[config.mk]
export PLATFORM = ihp-sg13g2
export DESIGN_NAME = bilateral_norm_div_flat
export DESIGN_NICKNAME = d
export VERILOG_FILES = /design/src/rtl/bilateral_norm_div_pkg.sv /design/src/rtl/bilateral_norm_div_if.sv /design/src/rtl/bilateral_norm_div_core.sv /design/src/rtl/bilateral_norm_div.sv /design/src/flat_wrapper.sv
export SDC_FILE = /design/constraint.sdc
export NUM_CORES = 1
export LEC_CHECK = 0
export ABC_AREA = 1
export BUFFER_PORTS_ARGS = -buffer_cell sg13g2_buf_4
export CAP_MARGIN = 10
export CORE_MARGIN = 20
export CORE_UTILIZATION = 55
export DETAILED_ROUTE_END_ITERATION = 8
export GPL_ROUTABILITY_DRIVEN = 0
export PLACE_DENSITY = 0.77
export SYNTH_ARGS = -nofsm -noshare
export SYNTH_HDL_FRONTEND = slang
export SYNTH_SLANG_ARGS = --single-unit
[constraint.sdc]
create_clock -name clk -period 2.88 [get_ports clk]
set_input_delay 0.144 -clock clk [delete_from_list [all_inputs] [get_ports clk]]
set_output_delay 0.144 -clock clk [all_outputs]
set_load 0.05 [all_outputs]
[src/rtl/bilateral_norm_div_pkg.sv]
// Shared constants and FSM state type for the bilateral filter datapath.
package bilateral_pkg;

  localparam int unsigned NUM_W   = 29;
  localparam int unsigned DEN_W   = 21;
  localparam int unsigned PIX_W   = 8;
  localparam int unsigned FRAC    = 1;
  localparam int unsigned QB      = PIX_W + FRAC;
  localparam int unsigned PIX_MAX = (1 << PIX_W) - 1;

  typedef enum logic [1:0] {
    IDLE,
    DIV,
    DONE
  } state_t;

endpackage

[src/rtl/bilateral_norm_div_if.sv]
// Operand/result handshake bundle for the normalisation divider.
interface bilateral_norm_div_if;

  logic                            in_valid;
  logic                            in_ready;
  logic [bilateral_pkg::NUM_W-1:0] in_num;
  logic [bilateral_pkg::DEN_W-1:0] in_den;
  logic                            out_valid;
  logic                            out_ready;
  logic [bilateral_pkg::PIX_W-1:0] out_pix;
  logic                            out_sat;
  logic                            out_dz;

  modport master (
    output in_valid, in_num, in_den, out_ready,
    input  in_ready, out_valid, out_pix, out_sat, out_dz
  );

  modport slave (
    input  in_valid, in_num, in_den, out_ready,
    output in_ready, out_valid, out_pix, out_sat, out_dz
  );

endinterface

[src/rtl/bilateral_norm_div_core.sv]
// Iterative restoring divider: one quotient bit per cycle, MSB first.
module restoring_div_core #(
  parameter int unsigned DVD_W = 30,
  parameter int unsigned DEN_W = 21,
  parameter int unsigned QB    = 9
) (
  input  logic             clk,
  input  logic             rst,
  input  logic             i_start,
  input  logic [DVD_W-1:0] i_dividend,
  input  logic [DEN_W-1:0] i_divisor,
  output logic             o_busy,
  output logic             o_done,
  output logic [QB-1:0]    o_quot
);

  localparam int unsigned CNT_W = $clog2(QB + 1);

  logic [DEN_W-1:0] r_rem;
  logic [DEN_W-1:0] r_den;
  logic [QB-1:0]    r_low;
  logic [QB-1:0]    r_quot;
  logic [CNT_W-1:0] r_cnt;
  logic             r_busy;
  logic             r_done;

  // Caller guarantees dividend >> QB < divisor, so the remainder fits DEN_W
  // bits and the shifted trial value fits DEN_W+1.
  logic [DEN_W:0]   w_trial;
  logic             w_ge;
  logic [DEN_W-1:0] w_rem_nxt;

  always_comb begin
    w_trial   = {r_rem, r_low[QB-1]};
    w_ge      = (w_trial >= {1'b0, r_den});
    w_rem_nxt = w_ge ? DEN_W'(w_trial - {1'b0, r_den}) : w_trial[DEN_W-1:0];
  end

  always_ff @(posedge clk) begin
    if (rst) begin
      r_rem  <= '0;
      r_den  <= '0;
      r_low  <= '0;
      r_quot <= '0;
      r_cnt  <= '0;
      r_busy <= 1'b0;
      r_done <= 1'b0;
    end else begin
      r_done <= 1'b0;
      if (i_start && !r_busy) begin
        r_rem  <= DEN_W'(i_dividend[DVD_W-1:QB]);
        r_low  <= i_dividend[QB-1:0];
        r_den  <= i_divisor;
        r_quot <= '0;
        r_cnt  <= CNT_W'(QB);
        r_busy <= 1'b1;
      end else if (r_busy) begin
        r_rem  <= w_rem_nxt;
        r_low  <= {r_low[QB-2:0], 1'b0};
        r_quot <= {r_quot[QB-2:0], w_ge};
        r_cnt  <= r_cnt - CNT_W'(1);
        if (r_cnt == CNT_W'(1)) begin
          r_busy <= 1'b0;
          r_done <= 1'b1;
        end
      end
    end
  end

  assign o_busy = r_busy;
  assign o_done = r_done;
  assign o_quot = r_quot;

endmodule

[src/rtl/bilateral_norm_div.sv]
// Normalises sum(w*I)/sum(w) to a rounded, saturated 8-bit pixel.
module bilateral_norm_div
  import bilateral_pkg::*;
(
  input  logic                 clk,
  input  logic                 rst,
  bilateral_norm_div_if.slave  bus
);

  state_t r_state, w_next;

  logic [PIX_W-1:0] r_pix, w_pix;
  logic             r_sat, w_sat;
  logic             r_dz,  w_dz;
  logic             r_dz_pend;
  logic             r_ovf_pend;

  logic             w_accept;
  logic             w_in_dz;
  logic             w_in_ovf;
  logic             w_start;
  logic             w_busy;
  logic             w_done;
  logic [QB-1:0]    w_quot;
  logic [QB:0]      w_round;

  restoring_div_core #(
    .DVD_W (NUM_W + FRAC),
    .DEN_W (DEN_W),
    .QB    (QB)
  ) u_core (
    .clk        (clk),
    .rst        (rst),
    .i_start    (w_start),
    .i_dividend ({bus.in_num, {FRAC{1'b0}}}),
    .i_divisor  (bus.in_den),
    .o_busy     (w_busy),
    .o_done     (w_done),
    .o_quot     (w_quot)
  );

  assign w_accept = bus.in_valid && (r_state == IDLE);
  assign w_in_dz  = (bus.in_den == '0);
  assign w_in_ovf = ({1'b0, bus.in_num} >= {1'b0, bus.in_den, {PIX_W{1'b0}}});
  assign w_round  = ({1'b0, w_quot} + (QB+1)'(1)) >> 1;

  // Bypass results are decided at acceptance but presented one cycle later,
  // so every path leaves DIV through the same DONE transition.
  always_comb begin
    w_next  = r_state;
    w_pix   = r_pix;
    w_sat   = r_sat;
    w_dz    = r_dz;
    w_start = 1'b0;
    case (r_state)
      IDLE: begin
        if (w_accept) begin
          w_next  = DIV;
          w_start = !w_in_dz && !w_in_ovf && !w_busy;
        end
      end
      DIV: begin
        if (r_dz_pend) begin
          w_next = DONE;
          w_pix  = '0;
          w_sat  = 1'b0;
          w_dz   = 1'b1;
        end else if (r_ovf_pend) begin
          w_next = DONE;
          w_pix  = PIX_W'(PIX_MAX);
          w_sat  = 1'b1;
          w_dz   = 1'b0;
        end else if (w_done) begin
          w_next = DONE;
          w_dz   = 1'b0;
          if (w_round > (QB+1)'(PIX_MAX)) begin
            w_pix = PIX_W'(PIX_MAX);
            w_sat = 1'b1;
          end else begin
            w_pix = w_round[PIX_W-1:0];
            w_sat = 1'b0;
          end
        end
      end
      DONE: begin
        if (bus.out_ready) begin
          w_next = IDLE;
        end
      end
      default: w_next = IDLE;
    endcase
  end

  always_ff @(posedge clk) begin
    if (rst) begin
      r_state <= IDLE;
    end else begin
      r_state <= w_next;
    end
  end

  always_ff @(posedge clk) begin
    if (rst) begin
      r_pix      <= '0;
      r_sat      <= 1'b0;
      r_dz       <= 1'b0;
      r_dz_pend  <= 1'b0;
      r_ovf_pend <= 1'b0;
    end else begin
      r_pix <= w_pix;
      r_sat <= w_sat;
      r_dz  <= w_dz;
      if (w_accept) begin
        r_dz_pend  <= w_in_dz;
        r_ovf_pend <= w_in_ovf;
      end
    end
  end

  assign bus.in_ready  = (r_state == IDLE);
  assign bus.out_valid = (r_state == DONE);
  assign bus.out_pix   = r_pix;
  assign bus.out_sat   = r_sat;
  assign bus.out_dz    = r_dz;

endmodule

[src/flat_wrapper.sv]
// flat-port wrapper written by rule: the top's interface ports become plain ports
module bilateral_norm_div_flat import bilateral_pkg::*;
  (clk, rst, bus_in_valid, bus_in_num, bus_in_den, bus_out_ready, bus_in_ready, bus_out_valid, bus_out_pix, bus_out_sat, bus_out_dz);
  bilateral_norm_div_if bus_i ();
  input  logic clk;
  input  logic rst;
  input wire logic [$bits(bus_i.in_valid)-1:0] bus_in_valid;
  input wire logic [$bits(bus_i.in_num)-1:0] bus_in_num;
  input wire logic [$bits(bus_i.in_den)-1:0] bus_in_den;
  input wire logic [$bits(bus_i.out_ready)-1:0] bus_out_ready;
  output wire logic [$bits(bus_i.in_ready)-1:0] bus_in_ready;
  output wire logic [$bits(bus_i.out_valid)-1:0] bus_out_valid;
  output wire logic [$bits(bus_i.out_pix)-1:0] bus_out_pix;
  output wire logic [$bits(bus_i.out_sat)-1:0] bus_out_sat;
  output wire logic [$bits(bus_i.out_dz)-1:0] bus_out_dz;
  assign bus_i.in_valid = bus_in_valid;
  assign bus_i.in_num = bus_in_num;
  assign bus_i.in_den = bus_in_den;
  assign bus_i.out_ready = bus_out_ready;
  assign bus_in_ready = bus_i.in_ready;
  assign bus_out_valid = bus_i.out_valid;
  assign bus_out_pix = bus_i.out_pix;
  assign bus_out_sat = bus_i.out_sat;
  assign bus_out_dz = bus_i.out_dz;
  bilateral_norm_div u_core (.clk(clk), .rst(rst), .bus(bus_i));
endmodule
* Word-level counts from Yosys, hierarchy flattened *
Index checks and enable logic that the tools add are counted.

storage, ports and cells
  output and inout bits = 12
  register bits = 79
  memory bits (writable) = 0
  bits in read-only memories = 0
  memories = 0
  latch bits = 0
  logic and storage cells = 72

operators by class
  multiply operators = 0
  $add $sub $neg = 3
  divide/modulo/power cells = 0
  equal/unequal tests = 6
  magnitude comparators = 3
  reduce and logical (&&, ||, !) cells = 15
  shift operators = 0
  multiplexer cells = 30
  bitwise gates (word level) = 1

operators with widths
  cell                                                           count
  two-way mux 21 bit                                             3
  two-way mux 8 bit                                              4
  >= comparator 29 bit                                           1
  >= comparator 22 x 21 -> 1 bit                                 1
  zero test 21 bit                                               1
  subtractor 21 bit                                              1
  two-way mux 9 bit                                              2
  two-way mux 1 bit                                              13
  adder 9 x 1 -> 10 bit, second input constant                   1
  two-way mux 2 bit                                              5
  greater-than comparator 9 x 8 -> 1 bit, second input constant  1
  two-way mux 4 bit                                              2
  case mux 2 bit (3 select lines)                                1
  equality test 4 x 1 -> 1 bit, second input constant            1
  logical AND 1 bit                                              4
  inequality test 4 x 2 -> 1 bit, second input constant          1
  subtractor 4 x 1 -> 4 bit, second input constant               1
  zero test 1 bit                                                3
  AND reduction 3 bit                                            1
  nonzero test 3 bit                                             1
  OR reduction 3 bit                                             1
  equality test 2 x 1 -> 1 bit, second input constant            1
  equality test 2 bit, second input constant                     1
  zero test 2 bit                                                1
  6 further kinds                                                6

* Logic depth before layout (Yosys ltp) *
Gate-level depths: netlist (run 1).

  depth in word-level cells = 8
  mapped depth = 29
  depth with buffers taken out = 28

* By module *
From an unflattened synthesis (run 1), not the netlist that was laid out.

second synthesis, totals
  cell total of the unflattened synthesis = 710
  area, all modules = 9291.8 µm²

by module, submodules not included
  module              cells each  sequential area each (µm²)  area each (µm²)  times used
  restoring_div_core  528         3233.3                      7187.7           1
  bilateral_norm_div  182         685.8                       2104.1           1

* Least setup slack after synthesis (run 1) *
No wires, ideal clock.

  kind = register -> register
  start = reg u_core.u_core.r_den[0]
  end = reg u_core.u_core.r_rem[0]
  stages on the path, launching flop included = 30
  library setup time = 0.126 ns
  required time = 2.754 ns
  arrival = 1.990 ns
  buffers on the path = 1
  period minus slack after synthesis = 2.116 ns
  path slack = 0.764 ns
  path through = dfrbpq_1 -> inv_4 -> nor2_2 -> o21ai_1 -> nand2_2 -> nand2_2 -> nand2_2 -> nand2_2 -> nand2_2 -> nand2_2 -> nand3_1 -> nand2_2 -> nand3_1 -> nand2_2 -> nand3_1 -> nand2_2 -> nand3_1 -> nand2_2 -> nand3_1 -> nand2_2 -> nand3_1 -> nand2_2 -> nand2_2 -> nand2_2 -> buf_8 -> nand2_2 -> nand2_1 -> nand3_1 -> nand2_2 -> a21oi_2

between the ends
  word-level cells in the longest chain between the ends = 4
  elaborated cells between the ends (all ways) = 5
  classes of those cells = add/sub (1); order compare (1); mux (3)

RTL lines
  item                                                                        line                                                          text
  start: declaration                                                          bilateral_norm_div_core.sv:20                                 logic [DEN_W-1:0] r_den;
  start signal: assignment                                                    bilateral_norm_div_core.sv:53                                 r_den <= i_divisor;
  subtractor 21 bit / >= comparator 22 x 21 -> 1 bit (equally long branches)  bilateral_norm_div_core.sv:36, bilateral_norm_div_core.sv:35
  two-way mux 21 bit *                                                        bilateral_norm_div_core.sv:36                                 w_rem_nxt = w_ge ? DEN_W'(w_trial - {1'b0, r_den}) : w_trial[DEN_W-1:0];
  two-way mux 21 bit *                                                        bilateral_norm_div_core.sv:57                                 end else if (r_busy) begin
  two-way mux 21 bit *                                                        bilateral_norm_div_core.sv:50                                 if (i_start && !r_busy) begin
  end signal: assignment                                                      bilateral_norm_div_core.sv:51                                 r_rem <= DEN_W'(i_dividend[DVD_W-1:QB]);
  end signal: assignment                                                      bilateral_norm_div_core.sv:58                                 r_rem <= w_rem_nxt;
  end: declaration                                                            bilateral_norm_div_core.sv:19                                 logic [DEN_W-1:0] r_rem;

Every way passes the cells marked *; elsewhere a longest branch is shown, timed or not. The select of a mux whose other input is x is not followed.
A chain may end at the register's enable or synchronous reset.

* Worst setup path after layout (run 1) *
  start = in bus_in_den[1]
  end = reg u_core.u_core.r_cnt[3]

between the ends
  word-level cells in the longest chain between the ends = 8
  elaborated cells between the ends (all ways) = 11
  classes of those cells = order compare (1); mux (3); reduce/logical (7)

RTL lines
  item                                                             line                                                text
  start: declaration                                               flat_wrapper.sv:9                                   input wire logic [$bits(bus_i.in_den)-1:0] bus_in_den;
  >= comparator 29 bit / zero test 21 bit (equally long branches)  bilateral_norm_div.sv:44, bilateral_norm_div.sv:43
  zero test 1 bit                                                  bilateral_norm_div.sv:59                            w_start = !w_in_dz && !w_in_ovf && !w_busy;
  logical AND 1 bit * (2 in series)                                bilateral_norm_div.sv:59
  two-way mux 1 bit *                                              bilateral_norm_div.sv:57                            if (w_accept) begin
  two-way mux 1 bit *                                              bilateral_norm_div.sv:55                            case (r_state)
  logical AND 1 bit *                                              bilateral_norm_div_core.sv:50
  two-way mux 4 bit / nonzero test 2 bit (equally long branches)   --
  end signal: assignment                                           bilateral_norm_div_core.sv:55                       r_cnt <= CNT_W'(QB);
  end signal: assignment                                           bilateral_norm_div_core.sv:61                       r_cnt <= r_cnt - CNT_W'(1);
  end: declaration                                                 bilateral_norm_div_core.sv:23                       logic [CNT_W-1:0] r_cnt;

Every way passes the cells marked *; elsewhere a longest branch is shown, timed or not.

==> results.json, run 1 <==
{
  "ys_types": 28,
  "cts_root_buffer": "buf_4",
  "dp_hpwl_mm": 14.9,
  "p_leak_nw": 364,
  "r2r-start": "u_core.u_core.r_den[0]$_SDFFE_PP0P_",
  "fin_nets": 891,
  "p_int_mw": 2.34,
  "worstReg2RegEnd": "u_core.u_core.r_rem[9]$_SDFFE_PP0P_",
  "clk_pin_slew_ns": 0.03,
  "r2r_slack_ns": 0.29,
  "violations": "fanout limit",
  "place_inst": 812,
  "fin_ws_ns": 0.276,
  "dpl_worst_slack_ns": 0.130,
  "viasPerCell": 5.81,
  "min_path_cells": 3,
  "setup_viol": 0,
  "crit_cells": 23,
  "rsz0062_at_grt": "no",
  "grt_overflow_total": 0,
  "arrival_ns": 2.80,
  "holdCritPathClass": "input port to flip-flop",
  "row_count": 33,
  "dieArea_um2": 28300,
  "synth_area_um2": 9020,
  "p_clk_share_pct": 22.1,
  "grt_pass1_vias": 4784,
  "portBuffers": 65,
  "syn_inst": 668,
  "clockBufferDepth": 2,
  "power_per_cell_area_nw_per_um2": 290,
  "tns_ns": 0,
  "slowest_stage": "dlygate4sd3_1",
  "crit_type": "input port to flip-flop",
  "start_kind": "input port",
  "p_seq_share_pct": 53.0,
  "critPathTopFamily": "simple AND/OR/NAND/NOR gates",
  "vdd_drop_max_v": 0.0111,
  "taps": 0,
  "cts_htree_levels": 4,
  "start_util_pct": 56.7,
  "post_drt_wl_per_cell_um": 22.2,
  "fin_crit_sh_pct": 90.4,
  "fmax_mhz": 384,
  "timing.critical_path.buf_inv": 5,
  "ios": 66,
  "fin_crit_ns": 2.60,
  "clkLatencyLatePin_ns": 0.33,
  "clock_skew_ns": 0.00467,
  "core_um2": 15900,
  "cpPeakStageDelay_ns": 0.36,
  "postSynthAreaPerCell_um2": 13.5,
  "cp-end-kind": "flip-flop",
  "grt_max_degree": 17,
  "crit_path_cell_trace": "dlygate4sd3_1 > buf_4 > a22oi_1 > a21oi_1 > o21ai_1 > a21oi_1 > o21ai_1 > nand2_1 > nand2_1 > nand2_1 > nand2_1 > nand3_1 > nand2_1 > nand4_1 > nand3_1 > nand4_1 > nand2_1 > nand2_2 > inv_1 > buf_1 > buf_2 > o21ai_1 > a21oi_1",
  "area_growth_pct": 21.7,
  "dr.pass1.iters": 4,
  "die_w_um": 168,
  "layout_commonest_cell": "a21oi_1",
  "crit_path_frequent_cell": "nand2_1",
  "vias": 4860,
  "n_fill_cell": 819,
  "switching_share_pct": 26.5,
  "combPwrFrac_pct": 24.8,
  "status": "complete, but fails checks",
  "grt_pass1_wl_mm": 30.1,
  "die_y_um": 168,
  "finalHoldViolations": 0,
  "worst_slew_pin_slew_ns": 0.343,
  "ys_seq_area_share_pct": 42.9,
  "tritoncts": "done",
  "numCtsBuffers": 17,
  "antenna_found_initial": 0,
  "multi_input_area_um2": 4370,
  "endpoint": "u_core.u_core.r_cnt[3]$_SDFFE_PP0P_",
  "cp_max_fo": 8,
  "drv_fanout": 1,
  "layout-drive-gt1-share_pct": 13.5,
  "crit_start": "bus_in_den[1]",
  "final_max_slew_viol_count": 0,
  "p_total_mw": 3.18,
  "clkSinkCount": 79,
  "diodes": 0,
  "fin_cells": 836,
  "ant_nets": 0,
  "drc": 0,
  "ff_latch_area_um2": 3870,
  "power.switching_uw": 844,
  "rr_worst_depth": 29,
  "initialDrtViolationCount": 334,
  "relSlewSlack_pct": 86.3,
  "routed_wl_mm": 18.6,
  "ys_seq_elements": 79,
  "mostFrequentLayoutCells": "a21oi_1, nand2_1, inv_1, dfrbpq_1, tiehi",
  "ys_warn_count": 1,
  "maxCapViolCount": 0,
  "worstPathRequired_ns": 3.08,
  "grt.total_usage_pct": 9.07
}
==> through the flow <==
step / hold WS, ns / util, % / area (µm²)
after detailed placement: 0.297 / 65.8 / 10500
after CTS: 0.000514 / 68.8 / 11000
final: 0.0104 / 69.0 / 11000
after global routing: 0.00363 / 69.0 / 11000
after global placement: 0.290 / 65.8 / 10500
after floorplan: 0.256 / - / 9590
==> final cells by class <==
cell class	count	area share (%)
Multi-Input combinational cell	470	39.8
Clock inverter	1	0.0495
Clock buffer	17	3.57
Sequential cell	79	35.2
Timing Repair Buffer	108	11.9
Tie cell	79	5.22
Inverter	82	4.19
==> sequential cells by signal, summed over array words and instances (netlist names) <==
name,flops
u_core.r_state,2
u_core.bus.out_sat,1
u_core.bus.out_pix,8
u_core.u_core.r_low,8
u_core.u_core.r_den,21
u_core.u_core.o_quot,9
u_core.r_ovf_pend,1
u_core.u_core.r_cnt,4
u_core.r_dz_pend,1
u_core.bus.out_dz,1
u_core.u_core.o_done,1
u_core.u_core.r_rem,21
u_core.u_core.o_busy,1
==> cells in the mapped netlist <==
cell | instances | area share, %
nor2_1 | 53 | 4.3
buf_1 | 30 | 2.4
nand2_1 | 90 | 7.2
a22oi_1 | 41 | 4.9
nand2b_1 | 16 | 1.6
xnor2_1 | 18 | 2.9
inv_4 | 2 | 0.24
buf_4 | 1 | 0.16
and2_1 | 1 | 0.10
nand3b_1 | 3 | 0.42
nor3_1 | 11 | 1.1
nand4_1 | 5 | 0.60
nor2b_1 | 16 | 1.6
buf_8 | 3 | 0.78
inv_1 | 78 | 4.7
tiehi | 1 | 0.080
nand2_2 | 16 | 1.9
a221oi_1 | 11 | 1.8
o21ai_1 | 48 | 4.8
nand3_1 | 23 | 2.3
a21oi_1 | 96 | 9.7
dfrbpq_1 | 79 | 43
xor2_1 | 7 | 1.1
nor2_2 | 4 | 0.48
buf_2 | 2 | 0.20
inv_2 | 2 | 0.16
nor4_1 | 7 | 0.84
a21oi_2 | 4 | 0.64
==> worst register-to-register path: cells and delay by family (launching register included) <==
| kind | cells | stage delay, ns |
|---|---|---|
| AOI/OAI and AO/OA | 2 | 0.24 |
| buffers and inverters | 3 | 0.32 |
| and+or+nand+nor | 24 | 1.70 |
| DFF | 1 | 0.21 |
==> power groups by stage <==
stage	Sequential [mW]	Clock (mW)	Combinational, mW
after CTS	1.69	0.720	0.777
after detailed placement	1.70	0	0.768
after global placement	1.70	0	0.747
after global routing	1.70	0.757	0.883
after floorplan	1.67	0	0.640
final	1.69	0.705	0.791
==> cells by family after synthesis <==
group | Yosys count | share of synthesized area [%]
buf+inv | 118 | 8.67
xor+xnor | 25 | 4.02
compound gates | 200 | 21.8
flops | 79 | 42.9
other cells | 1 | 0.0804
simple gates | 245 | 22.5
==> worst min path at each step <==
stage / startpoint / to
after floorplan: bus_in_den[1] / u_core.u_core.r_den[1]$_SDFFE_PP0P_
after CTS: bus_in_den[12] / u_core.u_core.r_den[12]$_SDFFE_PP0P_
after detailed placement: u_core.u_core.r_low[7]$_SDFFE_PP0P_ / u_core.u_core.r_low[7]$_SDFFE_PP0P_
after global routing: bus_in_den[12] / u_core.u_core.r_den[12]$_SDFFE_PP0P_
final: bus_in_den[13] / u_core.u_core.r_den[13]$_SDFFE_PP0P_
after global placement: u_core.u_core.r_cnt[3]$_SDFFE_PP0P_ / u_core.u_core.r_cnt[3]$_SDFFE_PP0P_
==> what timing repair did <==
action / CTS / global route
setup buffers: 0 / 0
endpoints found under the setup margin: 0 / 13
hold buffers: 5 / 1
endpoints found under the hold margin: 7 / 1
gates resized for setup: 0 / 3
==> layer usage <==
metal	global-route usage (%)	part of all wire, %	up-vias	wire [µm]
Metal1	-	-	2567	-
Metal2	25.3	56	2142	10400
Metal3	12.5	40	151	7360
Metal4	0.0808	4.2	0	772
Metal5	0	0	-	0
Power figures use the tool's default switching activity.
==> run 2: changes to the inputs <==
--- a/config.mk
+++ b/config.mk
@@ -8,11 +8,13 @@
 export ABC_AREA = 1
 export BUFFER_PORTS_ARGS = -buffer_cell sg13g2_buf_4
 export CAP_MARGIN = 10
+export CORE_ASPECT_RATIO = 0.9
 export CORE_MARGIN = 20
 export CORE_UTILIZATION = 55
 export DETAILED_ROUTE_END_ITERATION = 8
 export GPL_ROUTABILITY_DRIVEN = 0
 export PLACE_DENSITY = 0.77
+export SKIP_LAST_GASP = 1
 export SYNTH_ARGS = -nofsm -noshare
 export SYNTH_HDL_FRONTEND = slang
 export SYNTH_SLANG_ARGS = --single-unit
==> run 2 against run 1 <==
Net effect: the flow still finishes with violations (fanout limit); die area is essentially flat; power increased by 0.49%; global-route usage about the same; cell count grew 1.1%; wire length down 1.7%; critical endpoint is now u_core.u_core.r_rem[19]$_SDFFE_PP0P_; largest power group unchanged; highest routed layer is now Metal5.
==> results.json, run 2 (synthesis gave the netlist of run 1 again) <==
{
  "area_growth_pct": 23.0,
  "fin_cells": 845,
  "power_per_cell_area_nw_per_um2": 288,
  "die_w_um": 175,
  "metal3_length_mm": 7.78,
  "portBuffers": 65,
  "drv_fanout": 1,
  "clk_pin_slew_ns": 0.04,
  "fin_crit_ns": 2.53,
  "fin_util_pct": 70.5,
  "tns_ns": 0,
  "p_leak_nw": 350,
  "relSlewSlack_pct": 85.6,
  "grt_overflow_total": 0,
  "dp_hpwl_mm": 14.8,
  "layout-drive-gt1-share_pct": 13.3,
  "power.switching_uw": 848,
  "worstPathRequired_ns": 3.09,
  "diodes": 0,
  "grt_pass1_vias": 4927,
  "start_util_pct": 57.3,
  "fmax_mhz": 396,
  "cts_htree_levels": 4,
  "status": "complete, but fails checks",
  "clockBufferDepth": 2,
  "crit_type": "flip-flop to flip-flop",
  "arrival_ns": 2.73,
  "numCtsBuffers": 17,
  "clkLatencyLatePin_ns": 0.33,
  "dieArea_um2": 28300,
  "fin_nets": 900,
  "maxCapViolCount": 0,
  "wl_metal4_um": 666,
  "dr.pass1.iters": 4,
  "metal2Wirelength_mm": 9.79,
  "finalHoldViolations": 0,
  "layout_commonest_cell": "a21oi_1",
  "worst_slew_pin_slew_ns": 0.361,
  "viasPerCell": 5.80,
  "ant_nets": 0,
  "clkSinkCount": 79,
  "mostFrequentLayoutCells": "a21oi_1, nand2_1, inv_1, dfrbpq_1, tiehi",
  "core_um2": 15700,
  "violations": "fanout limit",
  "crit_path_frequent_cell": "nand2_2",
  "antenna_found_initial": 0,
  "vdd_drop_max_v": 0.0130,
  "final_max_slew_viol_count": 0,
  "cts_root_buffer": "buf_4",
  "grt_max_degree": 17,
  "p_clk_share_pct": 22.3,
  "cp-end-kind": "flip-flop",
  "ios": 66,
  "rsz0062_at_grt": "no",
  "tritoncts": "done",
  "post_drt_wl_per_cell_um": 21.6,
  "row_count": 31,
  "cp_max_fo": 8,
  "setup_viol": 0,
  "die_y_um": 162,
  "vias": 4901,
  "p_int_mw": 2.35,
  "p_seq_share_pct": 52.7,
  "fin_crit_sh_pct": 87.7,
  "cts_setup_buffers": 0,
  "holdCritPathClass": "input port to flip-flop",
  "place_inst": 816,
  "switching_share_pct": 26.5,
  "grt.total_usage_pct": 9.02,
  "taps": 0,
  "maxUsedRoutingLayer": "Metal5",
  "clock_skew_ns": 0.00697,
  "initialDrtViolationCount": 345,
  "grt_pass1_wl_mm": 30.1,
  "combPwrFrac_pct": 25.0,
  "slowest_stage": "dfrbpq_1",
  "start_kind": "flip-flop",
  "routed_wl_mm": 18.2,
  "drc": 0,
  "cpPeakStageDelay_ns": 0.21
}
## run 2: final timing paths
| kind | from | end | slack, ns | cells after the start |
|---|---|---|---|---|
| worst max-delay path | u_core.u_core.r_den[0]$_SDFFE_PP0P_ | u_core.u_core.r_rem[19]$_SDFFE_PP0P_ | 0.35 | 28 |
| worst min-delay path | bus_in_den[1] | u_core.u_core.r_den[1]$_SDFFE_PP0P_ | 0.02 | 3 |
| worst max register to register | u_core.u_core.r_den[0]$_SDFFE_PP0P_ | u_core.u_core.r_rem[19]$_SDFFE_PP0P_ | 0.35 | 28 |
| worst min register to register | u_core.bus.out_pix[7]$_SDFFE_PP0P_ | u_core.bus.out_pix[7]$_SDFFE_PP0P_ | 0.30 | 2 |
## run 2: layer usage
metal	up-vias	GRT usage, %
Metal5	-	0
Metal4	2	0.0322
Metal3	159	13.7
Metal2	2163	23.6
Metal1	2577	-
## run 2: power groups by stage
stage / sequential (mW) / clock [mW] / combinational [mW]
after global placement: 1.70 / 0 / 0.760
after floorplan: 1.67 / 0 / 0.640
after detailed placement: 1.70 / 0 / 0.783
final: 1.69 / 0.712 / 0.801
after global routing: 1.70 / 0.763 / 0.900
after CTS: 1.69 / 0.726 / 0.794
## run 2: per-stage QoR
stage / total power, mW / worst slack, ns / cell area (µm²) / hold slack, ns
4_1_cts: 3.21 / 0.368 / 11000 / 0.000124
2_1_floorplan: 2.31 / 0.764 / 9590 / 0.256
3_5_place_dp: 2.49 / 0.389 / 10500 / 0.296
3_3_place_gp: 2.46 / 0.441 / 10500 / 0.297
5_1_grt: 3.36 / 0.0448 / 11100 / 0.00556
6_report: 3.20 / 0.355 / 11100 / 0.0151
## run 2: area by class of cell
class,instances,area [µm²]
Clock buffer,17,392
Clock inverter,1,5.44
Fill cell,792,4650
Inverter,82,461
Multi-Input combinational cell,470,4370
Sequential cell,79,3870
Tie cell,79,573
Timing Repair Buffer,117,1430
## run 2: repair_timing
action,CTS,global route
resized for setup,0,0
hold endpoints to repair,12,3
hold buffers,8,3
## run 2: worst max-delay path: cells and delay by family (launching register included)
| family | cells | cell delay [ns] |
|---|---|---|
| AND/OR/NAND/NOR | 22 | 1.55 |
| buffers and inverters | 3 | 0.27 |
| flip-flops | 1 | 0.21 |
| AO/OA/AOI/OAI | 3 | 0.35 |
